### src/rtl/lvds_fpd_serializer.sv
// 7:1 FPD-Link LVDS transmitter: packs one RGB666 pixel plus sync/enable into
// three data-lane words and a clock-lane word, shifted out MSB-first.
module lvds_fpd_serializer #(
  parameter logic        HS_IDLE  = 1'b0,
  parameter logic        VS_IDLE  = 1'b0,
  parameter int unsigned UF_WIDTH = 16
) (
  input  logic                pllOutClock,
  input  logic                resetN,
  input  logic                txEnable,
  input  logic                pixelValid,
  output logic                pixelReady,
  input  logic [5:0]          pixelR,
  input  logic [5:0]          pixelG,
  input  logic [5:0]          pixelB,
  input  logic                pixelHs,
  input  logic                pixelVs,
  input  logic                pixelDe,
  output logic                lane0,
  output logic                lane1,
  output logic                lane2,
  output logic                laneClk,
  output logic [UF_WIDTH-1:0] underflowCount,
  output logic                underflowFlag
);

  localparam logic [6:0] CLK_WORD  = 7'b1100011;
  localparam logic [2:0] LAST_PHASE = 3'd6;

  logic [2:0] phase;
  logic [6:0] sr0, sr1, sr2, src;
  logic [6:0] word0, word1, word2;
  logic [5:0] r, g, b;
  logic       hs, vs, de;

  // Ready is only a function of phase and enable, so a disable at the
  // phase-6 edge suppresses the load, the accept and the underflow together.
  assign pixelReady = txEnable & (phase == LAST_PHASE);

  always_comb begin
    r  = '0;
    g  = '0;
    b  = '0;
    hs = HS_IDLE;
    vs = VS_IDLE;
    de = 1'b0;
    if (pixelValid) begin
      r  = pixelR;
      g  = pixelG;
      b  = pixelB;
      hs = pixelHs;
      vs = pixelVs;
      de = pixelDe;
    end
    word0 = {g[0], r};
    word1 = {b[1:0], g[5:1]};
    word2 = {de, vs, hs, b[5:2]};
  end

  always_ff @(posedge pllOutClock) begin
    if (!resetN) begin
      phase          <= '0;
      sr0            <= '0;
      sr1            <= '0;
      sr2            <= '0;
      src            <= '0;
      underflowCount <= '0;
      underflowFlag  <= 1'b0;
    end else if (!txEnable) begin
      phase <= '0;
      sr0   <= '0;
      sr1   <= '0;
      sr2   <= '0;
      src   <= '0;
    end else if (phase == LAST_PHASE) begin
      phase <= '0;
      sr0   <= word0;
      sr1   <= word1;
      sr2   <= word2;
      src   <= CLK_WORD;
      if (!pixelValid) begin
        underflowFlag <= 1'b1;
        if (underflowCount != '1)
          underflowCount <= underflowCount + 1'b1;
      end
    end else begin
      phase <= phase + 3'd1;
      sr0   <= {sr0[5:0], 1'b0};
      sr1   <= {sr1[5:0], 1'b0};
      sr2   <= {sr2[5:0], 1'b0};
      src   <= {src[5:0], 1'b0};
    end
  end

  assign lane0   = sr0[6];
  assign lane1   = sr1[6];
  assign lane2   = sr2[6];
  assign laneClk = src[6];

endmodule
### config.mk
export PLATFORM = asap7
export DESIGN_NAME = lvds_fpd_serializer
export DESIGN_NICKNAME = d
export VERILOG_FILES = /design/src/rtl/lvds_fpd_serializer.sv
export SDC_FILE = /design/constraint.sdc
export NUM_CORES = 1
export LEC_CHECK = 0
export BUFFER_PORTS_ARGS = -buffer_cell BUFx2_ASAP7_75t_R
export CAP_MARGIN = 20
export CORE_MARGIN = 1.2
export CORE_UTILIZATION = 40
export CORNER = TC
export CTS_BUF_LIST = BUFx4_ASAP7_75t_R
export CTS_CLUSTER_SIZE = 10
export DETAILED_ROUTE_END_ITERATION = 7
export PLACE_DENSITY = 0.61
export SLEW_MARGIN = 20
export SYNTH_ARGS = -nofsm -noshare
export SYNTH_HDL_FRONTEND = slang
export SYNTH_SLANG_ARGS = --single-unit
### constraint.sdc
# times in ps, capacitances in fF
create_clock -name pllOutClock -period 365 [get_ports pllOutClock]
set_input_delay 54.75 -clock pllOutClock [delete_from_list [all_inputs] [get_ports pllOutClock]]
set_output_delay 54.75 -clock pllOutClock [all_outputs]
set_load 10 [all_outputs]
==> metrics, run 1 <==
status=complete, no violations; Tot GR Track Use=approximately 5%; relative slew slack=60.4%; unrepaired setup endpoints after global routing=no; post-CTS sizing=0; cell family with most CP delay=buffers and inverters; Final min period=~290 ps; most common cell after layout, fill and taps aside=INVx1; PnR Total Power=0.242 mW; routed length per instance=1.45 um; commonest non-fill, non-tap cells in the layout=INVx1 (50), DFFHQNx1 (48), BUFx2 (46), AO32x1 (18), AND2x2 (15); M3 GRT Util=8.85%; post-DP HPWL=between 300 and 400 um; worst hold path type=in2reg; # Post-CTS Setup Buffers=0; max cap viols=0; cts bufs inserted=5; CTS tree=done; Pwr Density=7420 nW/um2; CTS Sinks=48; synthesis-to-finish area growth=18.3%; Die Y-Extent=10.7 um; Final Max Slew Viols=0; clk buf depth=2; Worst Path Buf+Inv=2; nets@finish=277; Gate Count Post-Synth=208; # IOs=47; Placeable Area=approximately 66 um2; worst vdd ir=0.00152 V; number of global-route vias before repair=1797; Hold Crit Start=pixelR[0]; register area share after synthesis=approximately 51%; total iterations of the first detailed-routing run=4; Initial Util=between 40% and 50%; Detail Route Antenna Nets=0; final setup fails=0; Net Count, Synth=between 200 and 250; vias per cell=5.90; Slew @ Worst Pin=127 ps; reg-to-reg endpoint=underflowCount[12]; Yosys reg bits=48; Leakage=29.3 nW; vias=1841; post-synth cell types=26; CP max stage cell=DFFHQNx1; grt M2 use=a little over a tenth; Worst-path clk slew=about 27 ps; Root Buffer=BUFx4; H-tree depth=2; setup TNS=0 ps; Fillers=372; syn avg cell area=0.132 um2; Die X=10.7 um; Hold Path Stages=2; Setup crit start kind=register; Mapped Area=27.5 um2; Initial DRC Count=about 60; Yosys Warn Count=1; first-pass GRT wire length=approximately 740 um; WP data arrival=239 ps; Hold Buf Count CTS=0; crit path cell chain=INVx1 -> AND4x1 -> BUFx2; worst-skew pair later-pin latency=58 ps; clk_skew=4.28 ps; Final Cycle Share=slightly above 80%; IO Port Bufs=between 40 and 50; critical path class=reg2out; M4 Use GR=between 3 and 4%; slowest stage delay, CP=67 ps; ys flop type=DFFHQNx1; peak fanout along the critical path=4; Final Wtd Congestion=0.503; # diodes=0; row count=30; final-report hold violation count=0; Worst Hold Endpoint=sr0[0]; gr busiest metal=M2; fmax=3.40 GHz; DRT Wirelength=453 um; layout cell share with drive strength beyond 1=33.7%; Post-route DRC=0; GRT overflow=0; Critical Path RT=approximately 310 ps; reg2reg setup slack=77 ps; Worst R2R Start=underflowCount[0]; Die ar.=about 110 um2; Async SR Flop Fraction=0%; Worst R2R Path Depth=5; largest net degree at the start of global routing=24; crit end category=output pin
==> registers in the layout, indices dropped and copies added, names as in the netlist <==
register        cells
underflowFlag       1
underflowCount     16
src                 7
sr1                 7
sr0                 7
sr2                 7
phase               3
==> area by class of cell <==
cell class | count | area, um2 | area share, %
Inverter | 50 | 2.19 | 6.71
Clock inverter | 2 | 0.160 | 0.492
Timing Repair Buffer | 47 | 3.44 | 10.6
Sequential cell | 48 | 14.0 | 43.0
Clock buffer | 5 | 0.510 | 1.57
Multi-Input combinational cell | 100 | 10.5 | 32.3
Tap cell | 60 | 1.75 | 5.37
==> cells in the mapped netlist (6+ instances only) <==
library cell	number	area, um2
BUFx2	7	0.510
AND2x2	15	1.31
OR3x1	11	0.962
AO32x1	18	2.10
AND3x1	7	0.612
DFFHQNx1	48	14.0
OAI21x1	6	0.700
INVx1	50	2.19
==> cell families (layout without fill, tap and decap cells) <==
family | count (synthesis) | in the layout | share of synthesized area, %
buf+inv | 60 | 104 | 11.0
simple gates | 55 | 55 | 18.6
flops | 48 | 48 | 50.8
compound gates | 39 | 39 | 16.1
xor+xnor | 6 | 6 | 3.49
==> metrics by stage <==
stage          setup slack (ps)  instance area [um2]  utilization (%)  cells  hold WS, ps
4_1_cts                    69.5                 32.6             49.0    312         12.4
5_1_grt                    62.1                 32.6             49.0    312         9.97
3_3_place_gp               75.6                 31.9             48.0    305         47.9
3_5_place_dp               72.7                 31.9             48.0    305         48.3
2_1_floorplan              82.1                 27.5                -    208         47.1
6_report                   71.0                 32.6             49.0    312         13.0
==> worst max path at each step <==
stage / start / endpoint / slack, ps / cells after the start
2_1_floorplan: phase[1] / sr0[4] / 82 / 7
3_3_place_gp: pixelValid / underflowCount[10] / 76 / 6
3_5_place_dp: pixelValid / underflowCount[10] / 73 / 6
4_1_cts: phase[1] / pixelReady / 70 / 3
5_1_grt: phase[1] / pixelReady / 62 / 3
6_report: phase[1] / pixelReady / 71 / 3
==> power by group <==
| part | internal, mW | switching (mW) | total (mW) |
|---|---|---|---|
| sequential | 0.155 | 0.000491 | 0.155 |
| combinational | 0.00451 | 0.00495 | 0.00948 |
| clock | 0.0275 | 0.0496 | 0.0771 |
| total | 0.187 | 0.0550 | 0.242 |
==> per-layer routing <==
layer | vias to the layer above | wire [um]
M4 | 31 | 47
M3 | 89 | 190
M2 | 943 | 184
M5 | 0 | 30
M6 | 0 | 0
M7 | - | 0
M1 | 778 | -
Note: power is estimated with default switching activity, not from simulation.
==> run 2: changes to the inputs <==
ABC_AREA = 1   (was default)
PLACE_DENSITY = 0.62   (was 0.61)
clock period = 270 ps   (was 365 ps; I/O delays follow)
==> run 2 against run 1 <==
Effect of this change:
- critical path depth increased by 2
- first-iteration DRC count increased by 6.8%
- largest cell class is now multi-input gates
- clock skew about the same
- largest power group unchanged
==> metrics, run 2 <==
cell family with most CP delay=buffers and inverters; most instantiated library cell after synthesis=DFFHQNx1; row count=32 (+6.7%); Setup crit start kind=register; relative slew slack=70.9% (+11 points); Final Cycle Share=96.6%; Detail Route Antenna Nets=0 (unchanged); CP max stage cell=DFFHQNx1; ys flop type=DFFHQNx1; post-synthesis compound-gate area fraction=17.1% (+0.99 points); area of the multi-input gates=15.3 um2 (+46%); Yosys reg bits=48 (unchanged); Largest register FFs=16 (unchanged); hold_ws=3.82 ps (-9.20 ps); critical path class=reg2out; H-tree depth=2 (unchanged); Die X=11.4 um (+6.6%); Pwr Density=8550 nW/um2 (+15%); clk buf depth=2 (unchanged); post-synth cell types=21 (-19%); Slew @ Worst Pin=93.0 ps (-33.7 ps); post-DP HPWL=434 um (+29%); Largest Register=underflowCount; Place WS=22.5 ps (-50.2 ps); routed length per instance=1.46 um (+0.54%); most common cell after layout, fill and taps aside=BUFx2; Worst-path clk slew=29 ps (+2 ps); Fillers=434 (+17%); PnR Total Power=0.338 mW (+40%); register area share after synthesis=43.1% (-7.7 points); Mapped Area=32.4 um2 (+18%); vias per cell=5.69 (-3.6%); vias=2189 (+19%); IO Port Bufs=46 (unchanged); main combinational cell family by area after synthesis=simple AND/OR/NAND/NOR gates; GRT overflow=0 (unchanged); post-synthesis xor/xnor area fraction=3.46% (-0.033 points); Final Max Slew Viols=0 (unchanged); Placeable Area=77.0 um2 (+16%); post-synthesis simple-gate area fraction=26.7% (+8.1 points); Synth top area share=43.1% (-7.7 points); final-report hold violation count=0 (unchanged); commonest non-fill, non-tap cells in the layout=BUFx2 (49), DFFHQNx1 (48), INVx1 (44), NAND2x1 (35), NOR2x1 (34); worst-skew pair later-pin latency=58 ps (about the same); largest net degree at the start of global routing=23 (-4.2%); synthesis-to-finish area growth=21.7%; Root Buffer=BUFx4; Post-route DRC=0 (unchanged); layout cell share with drive strength beyond 1=34.0% (+0.23 points); worst hold path type=in2reg; Initial Util=42.1% (+0.72 points); syn avg cell area=0.126 um2 (-4.7%); PnR worst setup slack=9.18 ps (-61.8 ps); Die ar.=130 um2 (+14%); first-pass GRT wire length=931 um (+25%); CTS Sinks=48 (unchanged); most frequent cells after synthesis=DFFHQNx1 (48), INVx1 (44), NAND2x1 (35); dpl cells=368 (+21%); slowest stage delay, CP=62 ps (-5 ps); setup TNS=0 ps (unchanged); number of global-route vias before repair=2116 (+18%); CTS tree=done; # IOs=47 (unchanged); Critical Path RT=230 ps (-81 ps); Final min period=261 ps; DRT Wirelength=562 um (+24%); WP data arrival=220 ps (-19 ps); cts bufs inserted=5 (unchanged); final setup fails=0 (unchanged); crit end category=output pin; total iterations of the first detailed-routing run=2 (-2); Seq. cell area=14.0 um2 (unchanged); status=complete, no violations; Leakage=35.7 nW (+22%); fin cells=385 (+23%); Die Y-Extent=11.4 um (+6.6%); area leader, netlist=DFFHQNx1; Worst Path Buf+Inv=3 (+1); nets@finish=345 (+25%); Yosys Warn Count=1 (unchanged); Initial DRC Count=63 (+6.8%); Final Wtd Congestion=0.535 (+6.4%); fmax=around 3.8 GHz; max cap viols=0 (unchanged); worst vdd ir=0.00287 V (+89%); clk_skew=4.25 ps (-0.0207 ps); most area-consuming cells after synthesis=DFFHQNx1 (43%), NAND2x1 (9.4%), NOR2x1 (9.2%); crit path cell chain=INVx2 -> NOR3x1 -> BUFx3 -> AND2x2 -> BUFx6f; Tot GR Track Use=5.38% (+0.30 points); Gate Count Post-Synth=257 (+24%); # diodes=0 (unchanged); peak fanout along the critical path=4 (unchanged); post-synthesis adder-cell area fraction=0% (unchanged); Async SR Flop Fraction=0% (unchanged); Net Count, Synth=282 (+21%)
==> run 2: cell count changes after synthesis, sizes merged, moves of 2 or more <==
cell / change
AND2: -5
AND3: -5
AND5: -4
AOI21: +17
INV: +3
NAND2: +37
NOR2: +31
OA211: -4
OAI21: -2
OR2: -2
OR3: -11
OR4: -5
XNOR2: -5
XOR2: +6
==> run 2: metrics by stage <==
step	area, um2	util [%]
2_1_floorplan	32.4	-
5_1_grt	39.5	51.3
4_1_cts	39.2	50.9
3_5_place_dp	37.9	49.3
3_3_place_gp	37.9	49.3
6_report	39.5	51.3
==> run 2: path summary, 6_finish.rpt <==
path,from,to,slack [ps],depth (start not counted)
worst max-delay path,phase[0],pixelReady,9,5
worst min-delay path,pixelR[3],sr0[3],4,2
worst max register to register,phase[0],underflowCount[5],17,8
worst min register to register,src[2],src[3],46,1
==> run 2: worst register-to-register path: stages (launching register included) <==
cell and delay [ps]:
DFFHQNx1 62, INVx2 16, NOR3x1 16, BUFx3 25
NAND3x2 27, INVx2 22, NAND2x2 37, NAND2x1 21
AOI21x1 14
==> run 2: timing repair <==
action,in CTS,in global routing
pin swaps,0,0
setup buffers,3,2
gates cloned,0,0
endpoints found under the setup margin,1,1
resized for setup,1,2
hold endpoints to repair,3,1
hold buffers,3,1
==> run 2: where the power goes <==
part | switching, mW | internal (mW) | leakage [nW]
Sequential | 0.000384 | 0.209 | 10.5
Combinational | 0.00893 | 0.00854 | 24.3
Clock | 0.0717 | 0.0387 | 0.853
==> run 2: final cells by class <==
type                    instances  area share [%]
flip-flops and latches         48            35.5
inverters                      53            6.21
clock buffers                   5            1.29
well taps                      64            4.73
clock inverters                 3           0.591
repair buffers                 65            12.9
multi-input cells             147            38.8
==> run 2: cells by family (layout without fill, tap and decap cells) <==
family          Yosys count  after routing
xor+xnor                  7              7
flops                    48             48
compound gates           49             49
buf+inv                  62            126
simple gates             91             91
==> run 2: layer usage <==
| metal | wire length, um | track usage (%) | vias to the layer above |
|---|---|---|---|
| M1 | - | - | 925 |
| M3 | 252 | 9.66 | 92 |
| M5 | 35 | 2.56 | 0 |
| M6 | 0 | 0 | 0 |
| M7 | 0 | 0 | - |
| M2 | 236 | 12.1 | 1135 |
| M4 | 38 | 2.09 | 37 |
==> run 3: changes to the inputs <==
CTS_CLUSTER_DIAMETER = 10   (was default)
MAX_ROUTING_LAYER = M5   (was default)
==> run 3 against run 2 <==
Effect of this change:
- via count down 2.0%
- worst hold slack better by 0.85 ps
- critical path depth unchanged
- setup slack worse by 0.60 ps
- cell count down 0.52%
- die area unchanged
- clock skew down 0.86 ps
- fmax down 0.23%
- count of clock-buffer cells in the layout unchanged
- largest cell class unchanged
- largest power group unchanged
==> metrics, run 3 (synthesis results as in run 2) <==
vias=2146 (-2.0%); PnR worst setup slack=8.58 ps (-0.598 ps); # diodes=0 (unchanged); Die X=11.4 um (unchanged); Worst-path clk slew=27 ps (-2 ps); first-pass GRT wire length=939 um (+0.86%); CP max stage cell=DFFHQNx1; number of global-route vias before repair=2068 (-2.3%); reg-to-reg endpoint=underflowCount[6]; Final Wtd Congestion=0.558 (+4.3%); clk_skew=3.40 ps (-0.858 ps); unrepaired setup endpoints after global routing=no; Place WS=23.3 ps (+0.872 ps); worst-skew pair later-pin latency=58 ps (about the same); setup TNS=0 ps (unchanged); worst vdd ir=0.00275 V (-4.3%); Largest Register=underflowCount; Tot GR Track Use=7.03% (+1.6 points); Worst Hold Endpoint=sr1[1]; crit path cell chain=INVx2 -> NOR3x1 -> BUFx3 -> AND2x2 -> BUFx4f; Initial DRC Count=37 (-41%); GRT overflow=0 (unchanged); Worst R2R Start=phase[0]; Slew @ Worst Pin=91.5 ps (-1.54 ps); total iterations of the first detailed-routing run=3 (+1); post-DP HPWL=429 um (-1.2%); Pwr Density=8450 nW/um2 (-1.2%); Hold Path Stages=2 (unchanged); synthesis-to-finish area growth=21.1%; Post-route DRC=0 (unchanged); dpl cells=368 (unchanged); Initial Util=42.1% (unchanged); Placeable Area=77.0 um2 (unchanged); critical path class=reg2out; peak fanout along the critical path=4 (unchanged); area of the multi-input gates=15.3 um2 (unchanged); row count=32 (unchanged); Root Buffer=BUFx4; Hold Crit Start=pixelG[2]; relative slew slack=71.4% (+0.48 points); Worst R2R Path Depth=8 (unchanged); commonest non-fill, non-tap cells in the layout=BUFx2 (48), DFFHQNx1 (48), INVx1 (44), NAND2x1 (35), NOR2x1 (34); Final min period=261 ps (+0.598 ps); Detail Route Antenna Nets=0 (unchanged); nets@finish=344 (-0.29%); cell family with most CP delay=buffers and inverters; Final Max Slew Viols=0 (unchanged); final setup fails=0 (unchanged); layout cell share with drive strength beyond 1=33.5% (-0.41 points); Die Y-Extent=11.4 um (unchanged); Critical Path RT=230 ps (about the same); Worst Path Buf+Inv=3 (unchanged); WP data arrival=221 ps (about the same); # IOs=47 (unchanged); DRT Wirelength=559 um (-0.53%); crit end category=output pin; max cap viols=0 (unchanged); CTS Sinks=48 (unchanged); IO Port Bufs=46 (unchanged); worst hold path type=in2reg; Fillers=432 (-0.46%); Seq. cell area=14.0 um2 (unchanged); Die ar.=130 um2 (unchanged); Final Cycle Share=96.8% (+0.22 points); slowest stage delay, CP=61 ps (about the same); routed length per instance=1.46 um (about the same); Largest register FFs=16 (unchanged); clk buf depth=2 (unchanged); H-tree depth=2 (unchanged); fin cells=383 (-0.52%); cts bufs inserted=5 (unchanged); Setup crit start kind=register; Leakage=35.4 nW (-0.85%); status=complete, no violations; fmax=3.83 GHz (-0.23%); vias per cell=5.60 (-1.5%); CTS tree=done; final-report hold violation count=0 (unchanged); largest net degree at the start of global routing=23 (unchanged); reg2reg setup slack=22 ps (+5 ps)
## run 3: cell count changes in the layout (fill, tap and decap cells not counted), sizes merged
cell	change
INV	-1
BUF	-1
## run 3: what timing repair did
item / CTS / global route
setup endpoints to repair: 1 / 1
gates resized for setup: 1 / 1
hold endpoints to repair: 3 / 0
setup buffers: 3 / 2
hold buffers: 3 / 0
## run 3: report_power, final
group          internal (mW)  switching [mW]
clock                 0.0370          0.0679
combinational        0.00836         0.00902
sequential             0.209        0.000370
total                  0.255          0.0773
## run 3: worst max path at each step
| stage | startpoint | end | slack [ps] | cells past startpoint |
|---|---|---|---|---|
| 6_report | phase[0] | pixelReady | 9 | 5 |
| 4_1_cts | phase[0] | pixelReady | 4 | 5 |
| 2_1_floorplan | underflowCount[0] | underflowCount[13] | 24 | 7 |
| 5_1_grt | phase[0] | pixelReady | 0.8 | 5 |
| 3_3_place_gp | phase[0] | underflowCount[1] | 27 | 7 |
| 3_5_place_dp | phase[0] | underflowCount[7] | 23 | 7 |
## run 3: layer usage
metal | global-route usage [%] | vias to the layer above | wire [um] | part of all wire [%]
M1 | - | 922 | - | -
M2 | 12.8 | 1102 | 246 | 44
M3 | 9.52 | 87 | 246 | 44
M4 | 1.91 | 35 | 33 | 5.9
M5 | 2.29 | 0 | 32 | 5.7
M6 | - | 0 | 0 | 0
M7 | - | - | 0 | 0
## run 3: cell type report
cell class | instances | area share (%)
clock buffer | 5 | 1.30
inverter | 53 | 6.24
sequential | 48 | 35.6
multi-input combinational | 147 | 39.0
clock inverter | 2 | 0.371
tap | 64 | 4.75
timing repair buffer | 64 | 12.7
## run 3: worst reg2reg max path: stages (launching register included)
cell and delay [ps]:
DFFHQNx1 61, INVx2 16, NOR3x1 15, BUFx3 25, NAND3x2 27, INVx2 22
NAND2x2 37, NAND2x1 19, AOI21x1 13
## run 3: metrics by stage
stage	power, mW	utilization [%]	hold slack [ps]	area, um2
after CTS	0.333	50.8	4.05	39.1
after global placement	0.235	49.3	49.0	37.9
after global routing	0.341	51.0	1.92	39.3
after floorplan	0.228	-	47.5	32.4
final	0.332	51.0	4.67	39.3
after detailed placement	0.235	49.3	49.5	37.9
